`src/rtl/sweep_ctrl.sv`:
```
// -----------------------------------------------------------------------------
// sweep_ctrl
//
// Frequency-sweep sequencer for the FIR_LPF test-tone generator. It drives the
// s_clk / en / f_set inputs of the 12-bit ROM address generator. A divided
// sample strobe (s_clk, period DIV, 50 % duty) runs while a sweep is active.
// The tone frequency word steps from f_start to f_stop (inclusive) by f_step.
// Each frequency is held for max(dwell,1) sample periods.
//
// Parameters
//   DIV     clk cycles per sample period (even, >= 4)
//   DW      width of the dwell count
//
// Ports
//   clk      in   system clock (shared with the address generator)
//   rst      in   asynchronous reset, active-low
//   start    in   one-cycle launch pulse, honoured only in IDLE
//   abort    in   stop immediately, highest priority
//   cont     in   0 = single sweep, 1 = wrap to f_start and repeat
//   f_start  in   first frequency word
//   f_stop   in   last frequency word (inclusive)
//   f_step   in   increment per step (0 = hold f_start until abort)
//   dwell    in   sample periods per frequency (0 behaves as 1)
//   s_clk    out  sample strobe
//   en       out  enable to the address generator
//   f_set    out  current frequency word
//   busy     out  high while a sweep is running
//   done     out  one-cycle pulse when a single sweep completes normally
//
// All outputs come straight from flops; no input reaches an output
// combinationally.
// -----------------------------------------------------------------------------
module sweep_ctrl #(
  parameter int DIV = 50,
  parameter int DW  = 16
) (
  input  logic          clk,
  input  logic          rst,
  input  logic          start,
  input  logic          abort,
  input  logic          cont,
  input  logic [19:0]   f_start,
  input  logic [19:0]   f_stop,
  input  logic [19:0]   f_step,
  input  logic [DW-1:0] dwell,
  output logic          s_clk,
  output logic          en,
  output logic [19:0]   f_set,
  output logic          busy,
  output logic          done
);

  localparam int DCW = $clog2(DIV);
  localparam logic [DCW-1:0] DIV_LAST = DCW'(DIV - 1);
  localparam logic [DCW-1:0] DIV_HALF = DCW'(DIV / 2);

  typedef enum logic [1:0] {
    ST_IDLE = 2'd0,
    ST_RUN  = 2'd1,
    ST_DONE = 2'd2
  } state_t;

  state_t          r_state;
  state_t          w_state_nxt;

  logic [DCW-1:0]  r_div_cnt;
  logic [DCW-1:0]  w_div_nxt;
  logic [DW-1:0]   r_dwl_cnt;
  logic [DW-1:0]   w_dwl_nxt;
  logic [19:0]     r_f_set;
  logic [19:0]     w_f_set_nxt;
  logic            r_s_clk;
  logic            w_s_clk_nxt;
  logic            r_en;
  logic            w_en_nxt;
  logic            r_busy;
  logic            w_busy_nxt;
  logic            r_done;
  logic            w_done_nxt;

  // Shadow copies of the sweep settings, frozen at launch.
  logic [19:0]     r_sh_start;
  logic [19:0]     r_sh_stop;
  logic [19:0]     r_sh_step;
  logic [DW-1:0]   r_sh_dwm1;
  logic            r_sh_cont;

  logic            w_launch;
  logic [DW-1:0]   w_dwell_m1;
  logic            w_period_end;
  logic            w_dwell_end;
  logic [20:0]     w_nxt;

  assign w_launch     = (r_state == ST_IDLE) && start && !abort;
  // dwell of 0 is treated as 1, so the terminal dwell count is 0 in both cases.
  assign w_dwell_m1   = (dwell == '0) ? '0 : dwell - DW'(1);
  assign w_period_end = (r_div_cnt == DIV_LAST);
  assign w_dwell_end  = (r_dwl_cnt == r_sh_dwm1);
  // One extra bit keeps the carry so a wrap past 0xFFFFF ends the sweep
  // instead of restarting low.
  assign w_nxt        = {1'b0, r_f_set} + {1'b0, r_sh_step};

  // Settings only matter from launch onward, so they carry no reset.
  always_ff @(posedge clk) begin
    if (w_launch) begin
      r_sh_start <= f_start;
      r_sh_stop  <= f_stop;
      r_sh_step  <= f_step;
      r_sh_dwm1  <= w_dwell_m1;
      r_sh_cont  <= cont;
    end
  end

  always_ff @(posedge clk or negedge rst) begin
    if (!rst) begin
      r_state   <= ST_IDLE;
      r_div_cnt <= '0;
      r_dwl_cnt <= '0;
      r_f_set   <= '0;
      r_s_clk   <= 1'b0;
      r_en      <= 1'b0;
      r_busy    <= 1'b0;
      r_done    <= 1'b0;
    end else begin
      r_state   <= w_state_nxt;
      r_div_cnt <= w_div_nxt;
      r_dwl_cnt <= w_dwl_nxt;
      r_f_set   <= w_f_set_nxt;
      r_s_clk   <= w_s_clk_nxt;
      r_en      <= w_en_nxt;
      r_busy    <= w_busy_nxt;
      r_done    <= w_done_nxt;
    end
  end

  always_comb begin
    w_state_nxt = r_state;
    w_div_nxt   = r_div_cnt;
    w_dwl_nxt   = r_dwl_cnt;
    w_f_set_nxt = r_f_set;
    w_s_clk_nxt = 1'b0;
    w_en_nxt    = 1'b0;
    w_busy_nxt  = 1'b0;
    w_done_nxt  = 1'b0;

    if (abort) begin
      // Abort wins over everything, including a same-cycle start; f_set holds.
      w_state_nxt = ST_IDLE;
      w_div_nxt   = '0;
      w_dwl_nxt   = '0;
    end else begin
      case (r_state)
        ST_IDLE: begin
          if (start) begin
            w_state_nxt = ST_RUN;
            w_div_nxt   = '0;
            w_dwl_nxt   = '0;
            w_f_set_nxt = f_start;
            w_en_nxt    = 1'b1;
            w_busy_nxt  = 1'b1;
          end
        end

        ST_RUN: begin
          w_en_nxt   = 1'b1;
          w_busy_nxt = 1'b1;
          w_div_nxt  = w_period_end ? '0 : r_div_cnt + DCW'(1);
          if (w_period_end) begin
            if (w_dwell_end) begin
              w_dwl_nxt = '0;
              if (r_sh_step == '0) begin
                w_f_set_nxt = r_f_set;
              end else if (w_nxt <= {1'b0, r_sh_stop}) begin
                w_f_set_nxt = w_nxt[19:0];
              end else if (r_sh_cont) begin
                w_f_set_nxt = r_sh_start;
              end else begin
                // Sweep finished: en/busy/s_clk drop together with done rising.
                w_state_nxt = ST_DONE;
                w_en_nxt    = 1'b0;
                w_busy_nxt  = 1'b0;
                w_done_nxt  = 1'b1;
                w_div_nxt   = '0;
              end
            end else begin
              w_dwl_nxt = r_dwl_cnt + DW'(1);
            end
          end
        end

        ST_DONE: begin
          w_state_nxt = ST_IDLE;
        end

        default: begin
          w_state_nxt = ST_IDLE;
        end
      endcase
    end

    // s_clk is registered from the counter value it will accompany, so the
    // strobe lines up with div_cnt (high for the first half of each period).
    if (w_busy_nxt) begin
      w_s_clk_nxt = (w_div_nxt < DIV_HALF);
    end
  end

  assign s_clk = r_s_clk;
  assign en    = r_en;
  assign f_set = r_f_set;
  assign busy  = r_busy;
  assign done  = r_done;

endmodule

```
`config.mk`:
```
export PLATFORM = ihp-sg13g2
export DESIGN_NAME = sweep_ctrl
export DESIGN_NICKNAME = d
export VERILOG_FILES = /design/src/rtl/sweep_ctrl.sv
export SDC_FILE = /design/constraint.sdc
export NUM_CORES = 1
export LEC_CHECK = 0
export BUFFER_PORTS_ARGS = -buffer_cell sg13g2_buf_4
export CAP_MARGIN = 0
export CELL_PAD_IN_SITES_DETAIL_PLACEMENT = 1
export CELL_PAD_IN_SITES_GLOBAL_PLACEMENT = 2
export CORE_MARGIN = 25
export CORE_UTILIZATION = 35
export DETAILED_ROUTE_END_ITERATION = 7
export PLACE_DENSITY = 0.85
export SLEW_MARGIN = 40
export SYNTH_ARGS = -nofsm -noshare
export SYNTH_HDL_FRONTEND = slang
export SYNTH_SLANG_ARGS = --single-unit
```
`constraint.sdc`:
```
create_clock -name clk -period 2.6 [get_ports clk]
set_input_delay 0.26 -clock clk [delete_from_list [all_inputs] [get_ports clk]]
set_output_delay 0.26 -clock clk [all_outputs]
set_load 0.01 [all_outputs]
```
**Word-level counts from Yosys, hierarchy flattened**

Cells that the tools add are included.

- Logic and storage cells: 89
- Output and inout port bits: 24
- Flip-flop bits (word level): 124

- Magnitude comparators: 2
- Bitwise logic cells: 1
- Equal/unequal tests: 14
- Muxes and demuxes: 45
- Reductions and logical operators: 11
- Add/sub/neg operators: 4

Operator list:

| kind | count |
|---|---|
| $mux 20 | 6 |
| $mux 16 | 4 |
| $mux 6 | 8 |
| $pmux 20 s2 | 1 |
| $pmux 16 s2 | 1 |
| $add 20x20->21 | 1 |
| $le 21x20->1 | 1 |
| $ne 3x3->1 const B | 7 |
| $logic_not 20->1 | 1 |
| $add 16x1->16 const B | 1 |
| $eq 16x16->1 | 1 |
| $logic_not 16->1 | 1 |
| $sub 16x1->16 const B | 1 |
| $mux 1 | 15 |
| $mux 2 | 7 |
| $pmux 6 s2 | 1 |
| $ne 2x2->1 const B | 4 |
| $reduce_and 7->1 | 1 |
| $add 6x1->6 const B | 1 |
| $eq 6x6->1 const B | 1 |
| $lt 6x5->1 const B | 1 |
| $reduce_and 6->1 | 1 |
| $pmux 2 s2 | 1 |
| $reduce_and 3->1 | 1 |
| other kinds (8) | 9 |

**Depth between registers and ports, before layout**

Gate-level depths: netlist of run 1.

- Word-level depth: 11
- Gate-level depth with buffers: 21

**Worst setup path after synthesis of run 1**

No wires, ideal clock.

- Kind: flip-flop to flip-flop
- From: register r_f_set[0], in the netlist f_set[0]
- To: register r_f_set[13], in the netlist f_set[13]
- Period minus slack after synthesis: 2724 ps
- Setup slack: -124 ps
- Setup time: 127 ps
- Required time: 2473 ps
- Arrival: 2597 ps
- Stages on the path, launching flop included: 22
- Path through: dfrbpq_1 -> buf_16 -> nand2_2 -> o21ai_1 -> a22oi_1 -> buf_1 -> or3_1 -> buf_2 -> and2_1 -> a21o_1 -> a221oi_1 -> nand4_1 -> or4_1 -> o21ai_1 -> a21o_1 -> o21ai_1 -> a21o_1 -> buf_4 -> or2_1 -> buf_8 -> buf_16 -> o21ai_1

- Longest elaborated chain between the ends: 7

RTL lines:

| item | line | source |
|---|---|---|
| from (decl) | 70 | `logic [19:0] r_f_set;` |
| from (signal assigned) | 128 | `r_f_set <= w_f_set_nxt;` |
| $add 20x20->21 * | 101 | `assign w_nxt = {1'b0, r_f_set} + {1'b0, r_sh_step};` |
| $le 21x20->1 | 173 | `end else if (w_nxt <= {1'b0, r_sh_stop}) begin` |
| $mux 20 | 173 |  |
| $mux 20 | 171 | `if (r_sh_step == '0) begin` |
| $mux 20 | 169 | `if (w_dwell_end) begin` |
| $mux 20 | 168 | `if (w_period_end) begin` |
| $pmux 20 s2 | 152 | `case (r_state)` |

Mark *: on every way between the ends. The rest lies on a longest branch, timed or not. The select of a mux whose other input is x is not followed.
A chain may end at the register's enable or synchronous reset.

**Worst setup path in the final report of run 1**

- From: register r_f_set[9], in the netlist f_set[9]
- To: register r_f_set[0], in the netlist f_set[0]

- Longest elaborated chain between the ends: 7

RTL lines:

| item | line |
|---|---|
| $add 20x20->21 * | 101 |
| $le 21x20->1 * | 173 |
| $mux 20 | 173 |
| $mux 20 | 171 |
| $mux 20 | 169 |
| $mux 20 | 168 |
| $pmux 20 s2 | 152 |

Marked as above.

==> flow_metrics.py, run 1 <==
metrics = {
    "critical_path": {
        "start_kind": "flip-flop",
        "critPathSlowestCell": "nor4_2",
        "path_buf_inv": 5,
        "cp_slowest_stage_delay_ps": 220,
        "critical_path_depth": 20,
        "required_ps": 2850,
        "worst-r2r-setup-slack_ps": -410,
        "crit_chain": "a21o_1 -> a221oi_1 -> and3_1 -> nand4_1 -> buf_2 -> a21o_1 -> buf_2 -> a21o_1 -> a221oi_1 -> nand4_1 -> buf_2 -> nor4_2 -> nor2_1 -> a21oi_2 -> o21ai_1 -> a21o_1 -> or2_2 -> buf_8 -> buf_1 -> o21ai_1",
        "critPathCapture": "f_set[0]",
        "crit_fanout": 8,
        "crit_arrival_ps": 3260,
        "crit_path_end_kind": "flip-flop",
        "timing.critical_path.max_delay_family": "compound AO/OA/AOI/OAI gates",
        "crit_type": "reg2reg",
        "critPathLaunch": "f_set[9]",
        "reg2regPathDepth": 20,
        "critPathMostFrequentCell": "a21o_1",
        "rr_endpoint": "f_set[0]",
        "crit-reg2reg-launch": "f_set[9]",
    },
    "drt": {
        "drt_iter0_drc": 423,
        "wl_metal4_um": 911,
        "viasPerCell": 5.715,
        "drt-wirelength-per-cell_um": 28.07,
        "dr_total_vias": 7772,
        "firstDrtPassIters": 6,
        "metal3_length_um": 16170,
        "drc_errors": 0,
        "ant_nets": 0,
        "metal2_length_um": 21090,
        "wirelength_um": 38180,
    },
    "clock_tree": {
        "cts_htree_levels": 5,
        "clock-root-buffer": "buf_8",
        "cts_buffers": 49,
        "clockBufferDepth": 3,
        "cts_tree": "done",
        "clk_latency_ps": 380,
        "clock-sinks": 124,
        "clk_pin_slew_ps": 20,
    },
    "sta": {
        "fin_crit_ps": 3015,
        "rsz0062_at_grt": "true",
        "drv_fanout": 1,
        "relSlewSlack_pct": 84.80,
        "clock-skew-final_ps": 14.62,
        "worst_pin_slew_ps": 381.2,
        "final_hold_viol_count": 0,
        "setup_slack_ps": -414.9,
        "slew_violations": 0,
        "finalSetupViolCount": 25,
        "max_freq_mhz": 331.7,
        "finalCritPeriodShare_pct": 116.0,
    },
    "hold_path": {
        "worstHoldStart": "cont",
        "hold_path.class": "in2reg",
    },
    "grt": {
        "grt-ovfl-total": 0,
        "grt_pass1_vias": 8298,
        "grt_max_degree": 17,
        "grt_pass1_wl_um": 57560,
        "antenna_found_initial": 0,
        "grt_usage_pct": 7.708,
    },
    "power_and_ir_drop": {
        "total_power_w": 0.01088,
        "peakVddDrop_uv": 11010,
        "p_leak_nw": 1325,
        "power_density_nw_per_um2": 555.7,
    },
    "cells_and_area": {
        "multi_input_area_um2": 7597,
        "nets": 1438,
        "fin_area_um2": 19580,
        "finish.utilization_pct": 48.01,
        "nFillCells": 2847,
        "antennaDiodeCount": 0,
        "drive_gt1_share_pct": 15.44,
        "area.sequential_um2": 6082,
        "area_growth_pct": 34.01,
    },
    "floorplanning": {
        "rows": 53,
        "coreArea_um2": 40770,
        "die_h_um": 254.3,
        "io_pins": 105,
        "taps": 0,
        "start_util_pct": 35.83,
        "fp.dieW_um": 254.3,
        "die-area_um2": 64670,
    },
    "synth": {
        "netlist_instances": 956,
        "ys_seq_area_share_pct": 41.59,
        "ys_types": 36,
        "synth_top_area_share_pct": 41.59,
        "syn_avg_cell_area_um2": 15.28,
        "synth_top_cells_by_area": "dfrbpq_1 42%, o21ai_1 7.4%, mux2_1 6.3%",
        "synth_warnings": 1,
        "syn_area_um2": 14610,
        "ys_ff_latch": 124,
        "synth_top_cell_by_area": "dfrbpq_1",
    },
    "placement": {
        "dp_hpwl_um": 30190,
        "place_congestion": 0.5078,
        "post_dp_cell_area_um2": 17590,
        "numPortBuffers": 104,
    },
    "run_status": {
        "status": "finished, violations left",
        "violations": "fanout limit, setup timing",
    },
    "job": {
        "maxCapViolations": 0,
    },
}
## cells in the final DEF (no fill, tap or decap), drive strengths merged, types with 25 or more instances in the layout
cell type,count
tiehi,77
nand2,101
mux2,51
xnor2,55
inv,53
o21ai,119
a22oi,28
xor2,25
a21oi,39
buf,393
a21o,34
nor2,59
nand3,31
dfrbpq,124
## Yosys cell counts, drive strengths merged
library cell    n
nor4           19
nand2b         14
a21o           34
or4             5
tiehi           1
nor2b          19
nor3           16
and3            9
buf            72
or2            17
nand3b          8
mux2           51
nand3          31
nor2           59
nand4          15
a21oi          39
and4            4
a221oi         12
xnor2          55
xor2           25
and2           22
or3             8
inv            49
dfrbpq        124
o21ai         119
a22oi          28
nand2         101
## report_power, final
part | switching [W] | internal [W] | total [W]
combinational | 0.00252 | 0.00238 | 0.00490
clock | 0.000780 | 0.00183 | 0.00261
sequential | 0.000260 | 0.00311 | 0.00337
total | 0.00356 | 0.00732 | 0.0109
## cells by family (layout without fill, tap and decap cells)
logic type	count (synthesis)	in the layout	share of synthesized area [%]
AO/OA/AOI/OAI	232	232	16.13
XOR/XNOR	80	80	7.950
buffers and inverters	121	449	6.807
flip-flops	124	124	41.59
multiplexers	51	51	6.335
other	1	77	0.04969
AND/OR/NAND/NOR	347	347	21.14
## worst min path at each step
stage / slack [ps] / cells after the start / to
4_1_cts: 20 / 3 / r_sh_stop[10]
2_1_floorplan: 270 / 2 / r_sh_dwm1[14]
3_5_place_dp: 290 / 2 / r_sh_dwm1[4]
6_report: 50 / 3 / r_sh_cont
5_1_grt: 1 / 3 / r_sh_cont
3_3_place_gp: 280 / 2 / r_sh_dwm1[4]
## per-stage QoR
stage	TNS (ps)	hold WS (ps)	std cells	setup WS, ps
global placement	-4998	283.3	1276	-228.3
detailed placement	-7619	286.0	1276	-314.3
finish	-9104	48.39	1360	-414.9
global route	-13650	1.396	1360	-608.4
floorplan	-835.5	270.1	1032	-74.32
CTS	-5028	20.05	1351	-231.7
## worst min-delay path: stages
cell     delay [ps]
buf_4            60
nand2_1          30
o21ai_1          40
## layer usage
layer	track usage, %	vias to the layer above	part of all wire, %
Metal5	0	-	0.026
Metal4	0.1401	2	2.4
Metal1	-	4124	-
Metal3	11.98	139	42
Metal2	19.50	3507	55
## registers in the layout, indices dropped and copies added, names as in the netlist
register    cells
f_set          20
r_sh_start     20
r_sh_step      20
r_sh_stop      20
r_dwl_cnt      16
r_sh_dwm1      16
r_div_cnt       6
r_state         2
busy            1
done            1
r_sh_cont       1
s_clk           1
## layout make-up
class,count,area share [%]
clock buffer,50,7.721
inverter,49,1.362
sequential,124,31.07
clock inverter,4,0.1112
tie,77,2.855
timing repair buffer,346,18.07
multi-input combinational,710,38.81
## timing repair
item,in CTS,in global routing
setup buffers,22,8
setup endpoints to repair,25,25
hold buffers,0,3
endpoints found under the hold margin,0,3
gates resized for setup,21,14
pin swaps,36,17
Power figures use the tool's default switching activity.
==> run 2, diff against run 1 <==
--- a/config.mk
+++ b/config.mk
@@ -5,14 +5,15 @@
 export SDC_FILE = /design/constraint.sdc
 export NUM_CORES = 1
 export LEC_CHECK = 0
-export BUFFER_PORTS_ARGS = -buffer_cell sg13g2_buf_4
 export CAP_MARGIN = 0
 export CELL_PAD_IN_SITES_DETAIL_PLACEMENT = 1
 export CELL_PAD_IN_SITES_GLOBAL_PLACEMENT = 2
 export CORE_MARGIN = 25
 export CORE_UTILIZATION = 35
 export DETAILED_ROUTE_END_ITERATION = 7
-export PLACE_DENSITY = 0.85
+export DONT_BUFFER_PORTS = 1
+export PLACE_DENSITY = 0.8
+export SKIP_CTS_REPAIR_TIMING = 1
 export SLEW_MARGIN = 40
 export SYNTH_ARGS = -nofsm -noshare
 export SYNTH_HDL_FRONTEND = slang
==> run 2 against run 1 <==
Compared with the run above: the flow still finishes with violations (fanout limit, setup timing); sequential share of layout area grew 1.2 points; critical path depth grew 3; first-iteration DRC count shrank 8.0%; sequential power is essentially flat; power shrank 2.4%; die area is the same; critical path type unchanged; critical endpoint is now f_set[19]; largest power group unchanged; highest routed layer is now Metal4.
==> flow_metrics.py, run 2 (synthesis results as in run 1) <==
metrics = {
    "power_and_ir_drop": {
        "peakVddDrop_uv": 12080,
        "power_density_nw_per_um2": 562.3,
        "total_power_w": 0.01061,
        "p_leak_nw": 1362,
    },
    "clock_tree": {
        "clk_latency_ps": 370,
        "cts_htree_levels": 5,
        "clock-root-buffer": "buf_8",
        "cts_tree": "done",
        "clockBufferDepth": 3,
        "clk_pin_slew_ps": 30,
        "cts_buffers": 49,
        "clock-sinks": 124,
    },
    "floorplanning": {
        "die_h_um": 254.3,
        "taps": 0,
        "coreArea_um2": 40770,
        "fp.dieW_um": 254.3,
        "die-area_um2": 64670,
        "rows": 53,
        "io_pins": 105,
        "start_util_pct": 35.83,
    },
    "sta": {
        "setup_slack_ps": -323.0,
        "finalSetupViolCount": 25,
        "whs_ps": 1.289,
        "slew_violations": 0,
        "clock-skew-final_ps": 8.977,
        "rsz0062_at_grt": "true",
        "final_hold_viol_count": 0,
        "relSlewSlack_pct": 83.64,
        "finalCritPeriodShare_pct": 112.4,
        "fin_crit_ps": 2923,
        "drv_fanout": 1,
        "max_freq_mhz": 342.1,
        "worst_pin_slew_ps": 410.2,
    },
    "drt": {
        "firstDrtPassIters": 4,
        "ant_nets": 0,
        "viasPerCell": 5.892,
        "wirelength_um": 37760,
        "drc_errors": 0,
        "drt-wirelength-per-cell_um": 29.20,
        "drt_iter0_drc": 389,
        "dr_total_vias": 7619,
    },
    "cells_and_area": {
        "finish.utilization_pct": 46.29,
        "nets": 1371,
        "drive_gt1_share_pct": 10.13,
        "mostFrequentLayoutCells": "172 x buf_1, 119 x o21ai_1, 114 x dfrbpq_1",
        "antennaDiodeCount": 0,
        "mostFrequentLayoutCell": "buf_1",
        "area_growth_pct": 29.20,
        "fin_area_um2": 18870,
        "post_layout_nonfiller_instances": 1293,
    },
    "grt": {
        "antenna_found_initial": 0,
        "grt_pass1_wl_um": 54780,
        "grt_pass1_vias": 7809,
        "grt_usage_pct": 7.385,
        "grt-ovfl-total": 0,
        "grt_max_degree": 48,
    },
    "critical_path": {
        "crit_fanout": 7,
        "crit_path_end_kind": "flip-flop",
        "required_ps": 2840,
        "start_kind": "flip-flop",
        "crit_type": "reg2reg",
        "crit_arrival_ps": 3160,
    },
    "hold_path": {
        "hold_path.class": "in2async",
    },
    "run_status": {
        "status": "finished, violations left",
        "violations": "fanout limit, setup timing",
    },
    "placement": {
        "post_dp_cell_area_um2": 16060,
        "place_inst": 1160,
        "dp_hpwl_um": 29040,
        "place_congestion": 0.5027,
        "numPortBuffers": 0,
    },
    "job": {
        "maxCapViolations": 0,
    },
}
[run 2: cell count changes in the layout (fill, tap and decap cells not counted), sizes merged]
| cell | delta |
|---|---|
| dlygate4sd3 | +51 |
| buf | -118 |
[run 2: area by class of cell]
type | instances | area (um^2)
fill | 2892 | 21900
multi-input combinational | 710 | 7590
sequential | 124 | 6093
timing repair buffer | 279 | 2832
clock buffer | 50 | 1511
tie | 77 | 558.8
inverter | 49 | 266.7
clock inverter | 4 | 21.77
[run 2: critical path, cell delays in order (launching register included)]
cell and delay [ps]:
dfrbpq_2 190, buf_2 80, xnor2_1 120, buf_2 110, or4_1 220, or2_1 130, and2_1 90, and2_1 110
xnor2_1 130, xnor2_1 130, nand4_1 210, buf_1 130, nor4_2 130, buf_2 130, nor2_2 40, a21oi_2 70
o21ai_1 100, buf_2 100, a21o_1 120, buf_2 80, buf_8 80, buf_2 80, a21o_1 100, o21ai_1 90
[run 2: path summary, 6_finish.rpt]
check                      slack, ps  cells after the start             end         start
max                             -320                     23       f_set[19]  r_sh_step[9]
min                                1                      0           s_clk           rst
max in group asynchronous       2560                      0        f_set[6]           rst
min reg2reg                      290                      2    r_sh_dwm1[5]  r_sh_dwm1[5]
min in group clk                  10                      2  r_sh_start[17]   f_start[17]
max reg2reg                     -320                     23       f_set[19]  r_sh_step[9]
[run 2: per-stage QoR]
step                      setup slack, ps  setup TNS [ps]
after floorplan                    -74.32          -835.5
after global placement             -307.0           -4923
after detailed placement           -386.6           -6927
after global routing               -578.8          -13310
final                              -323.0           -6987
after CTS                          -425.0           -7753
[run 2: metal layers]
metal / wire length, um / GRT usage (%) / vias up
Metal1: - / - / 3994
Metal2: 21000 / 18.71 / 3520
Metal3: 15950 / 11.50 / 105
Metal4: 804 / 0.08007 / 0
Metal5: 0 / 0 / -
[run 2: power breakdown]
part,internal [W],switching [W],total [W]
Clock,0.00183,0.000778,0.00261
Combinational,0.00222,0.00241,0.00463
Sequential,0.00311,0.000265,0.00338
==> run 3, diff against run 2 <==
--- a/config.mk
+++ b/config.mk
@@ -13,7 +13,6 @@
 export DETAILED_ROUTE_END_ITERATION = 7
 export DONT_BUFFER_PORTS = 1
 export PLACE_DENSITY = 0.8
-export SKIP_CTS_REPAIR_TIMING = 1
 export SLEW_MARGIN = 40
 export SYNTH_ARGS = -nofsm -noshare
 export SYNTH_HDL_FRONTEND = slang
==> run 3 against run 2 <==
Compared with the run above: the run still ends with fanout limit, setup timing unresolved; critical path depth down 4; routed wire length increased by 1.7%; flip-flop and latch count stayed put; critical path type unchanged; highest routed layer unchanged.
==> flow_metrics.py, run 3 (synthesis results as in run 1) <==
metrics = {
    "run_status": {
        "status": "finished, violations left",
        "violations": "fanout limit, setup timing",
    },
    "sta": {
        "setup_slack_ps": -305.3,
        "max_freq_mhz": 344.2,
        "clock-skew-final_ps": 7.640,
        "whs_ps": 2.826,
        "slew_violations": 0,
        "finalSetupViolCount": 25,
        "worst_pin_slew_ps": 400.6,
        "relSlewSlack_pct": 84.02,
        "drv_fanout": 1,
        "fin_crit_ps": 2905,
        "rsz0062_at_grt": "true",
        "finalCritPeriodShare_pct": 111.7,
        "fin_tns_setup_ps": -6623,
        "final_hold_viol_count": 0,
    },
    "grt": {
        "grt_usage_pct": 7.756,
        "grt_max_degree": 48,
        "grt_pass1_vias": 8114,
        "grt-ovfl-total": 0,
        "antenna_found_initial": 0,
        "grt_pass1_wl_um": 57700,
    },
    "placement": {
        "place_congestion": 0.5027,
        "dp_hpwl_um": 29040,
        "numPortBuffers": 0,
    },
    "clock_tree": {
        "clockBufferDepth": 3,
        "cts_buffers": 49,
        "cts_htree_levels": 5,
        "clock-root-buffer": "buf_8",
        "cts_tree": "done",
        "clk_latency_ps": 370,
        "clock-sinks": 124,
        "clk_pin_slew_ps": 30,
    },
    "drt": {
        "viasPerCell": 5.877,
        "ant_nets": 0,
        "drt_iter0_drc": 430,
        "dr_total_vias": 7728,
        "drt-wirelength-per-cell_um": 29.21,
        "firstDrtPassIters": 4,
        "wirelength_um": 38410,
        "drc_errors": 0,
    },
    "critical_path": {
        "crit_path_end_kind": "flip-flop",
        "crit_type": "reg2reg",
        "crit_fanout": 5,
        "crit_arrival_ps": 3120,
        "start_kind": "flip-flop",
        "required_ps": 2810,
    },
    "floorplanning": {
        "coreArea_um2": 40770,
        "start_util_pct": 35.83,
        "die-area_um2": 64670,
        "die_h_um": 254.3,
        "taps": 0,
        "rows": 53,
        "io_pins": 105,
        "fp.dieW_um": 254.3,
    },
    "cells_and_area": {
        "antennaDiodeCount": 0,
        "area_growth_pct": 31.05,
        "nFillCells": 2901,
        "nets": 1393,
        "drive_gt1_share_pct": 10.95,
        "mostFrequentLayoutCell": "buf_1",
        "mostFrequentLayoutCells": "187 x buf_1, 119 x o21ai_1, 115 x dfrbpq_1",
    },
    "power_and_ir_drop": {
        "p_leak_nw": 1343,
        "total_power_w": 0.01083,
        "peakVddDrop_uv": 12080,
        "power_density_nw_per_um2": 565.7,
    },
    "job": {
        "maxCapViolations": 0,
    },
    "hold_path": {
        "hold_path.class": "in2async",
    },
}
[run 3: cell type report]
class,count,area [um^2],share of cell area (%)
tie,77,558.8,2.919
multi-input combinational,710,7651,39.97
clock inverter,4,21.77,0.1137
timing repair buffer,301,3043,15.89
inverter,49,266.7,1.393
clock buffer,50,1511,7.895
sequential,124,6091,31.82
[run 3: path summary, 6_finish.rpt]
kind,slack [ps],startpoint,endpoint,cells after the start
setup reg to reg,-310,r_sh_step[5],f_set[9],19
hold reg to reg,290,r_sh_dwm1[5],r_sh_dwm1[5],2
max in group asynchronous,2560,rst,f_set[6],0
hold / removal,3,rst,s_clk,0
setup / recovery,-310,r_sh_step[5],f_set[9],19
min in group clk,30,f_stop[12],r_sh_stop[12],2
[run 3: timing repair]
item / in CTS / in global routing
resized for setup: 24 / 33
hold buffers: 47 / 10
hold endpoints to repair: 47 / 10
endpoints found under the setup margin: 25 / 25
setup buffers: 24 / 27
pin swaps: 28 / 45
[run 3: worst max-delay path, cell delays in order, from the launching register on]
cell and delay, ps:
dfrbpq_1 200, a21o_1 150, a21oi_1 160, and3_1 180, nand4_1 140, buf_2 130, a21o_1 140, a21o_1 120
a221oi_1 140, nand4_1 190, buf_2 130, nor4_2 140, buf_2 130, nor3_2 40, o21ai_1 130, a21oi_1 100
a21o_1 130, or2_2 170, buf_8 100, o21ai_1 150
[run 3: routing by layer]
| metal | up-vias | track usage (%) | wire length, um |
|---|---|---|---|
| Metal1 | 4037 | - | - |
| Metal2 | 3578 | 20.06 | 21640 |
| Metal3 | 113 | 11.83 | 16040 |
| Metal4 | 0 | 0 | 728 |
| Metal5 | - | 0 | 0 |
[run 3: power by group]
group          switching (W)  internal [W]  total, W
clock               0.000772       0.00183   0.00260
combinational        0.00252       0.00234   0.00485
sequential          0.000263       0.00311   0.00337
[run 3: through the flow]
| step | worst slack (ps) | area [um^2] | cells | util [%] |
|---|---|---|---|---|
| floorplan | -74.32 | 15160 | 1032 | - |
| detailed placement | -386.6 | 16060 | 1160 | 39.39 |
| CTS | -268.9 | 18640 | 1283 | 45.73 |
| global route | -526.6 | 19140 | 1315 | 46.95 |
| global placement | -307.0 | 16060 | 1160 | 39.39 |
| finish | -305.3 | 19140 | 1315 | 46.95 |
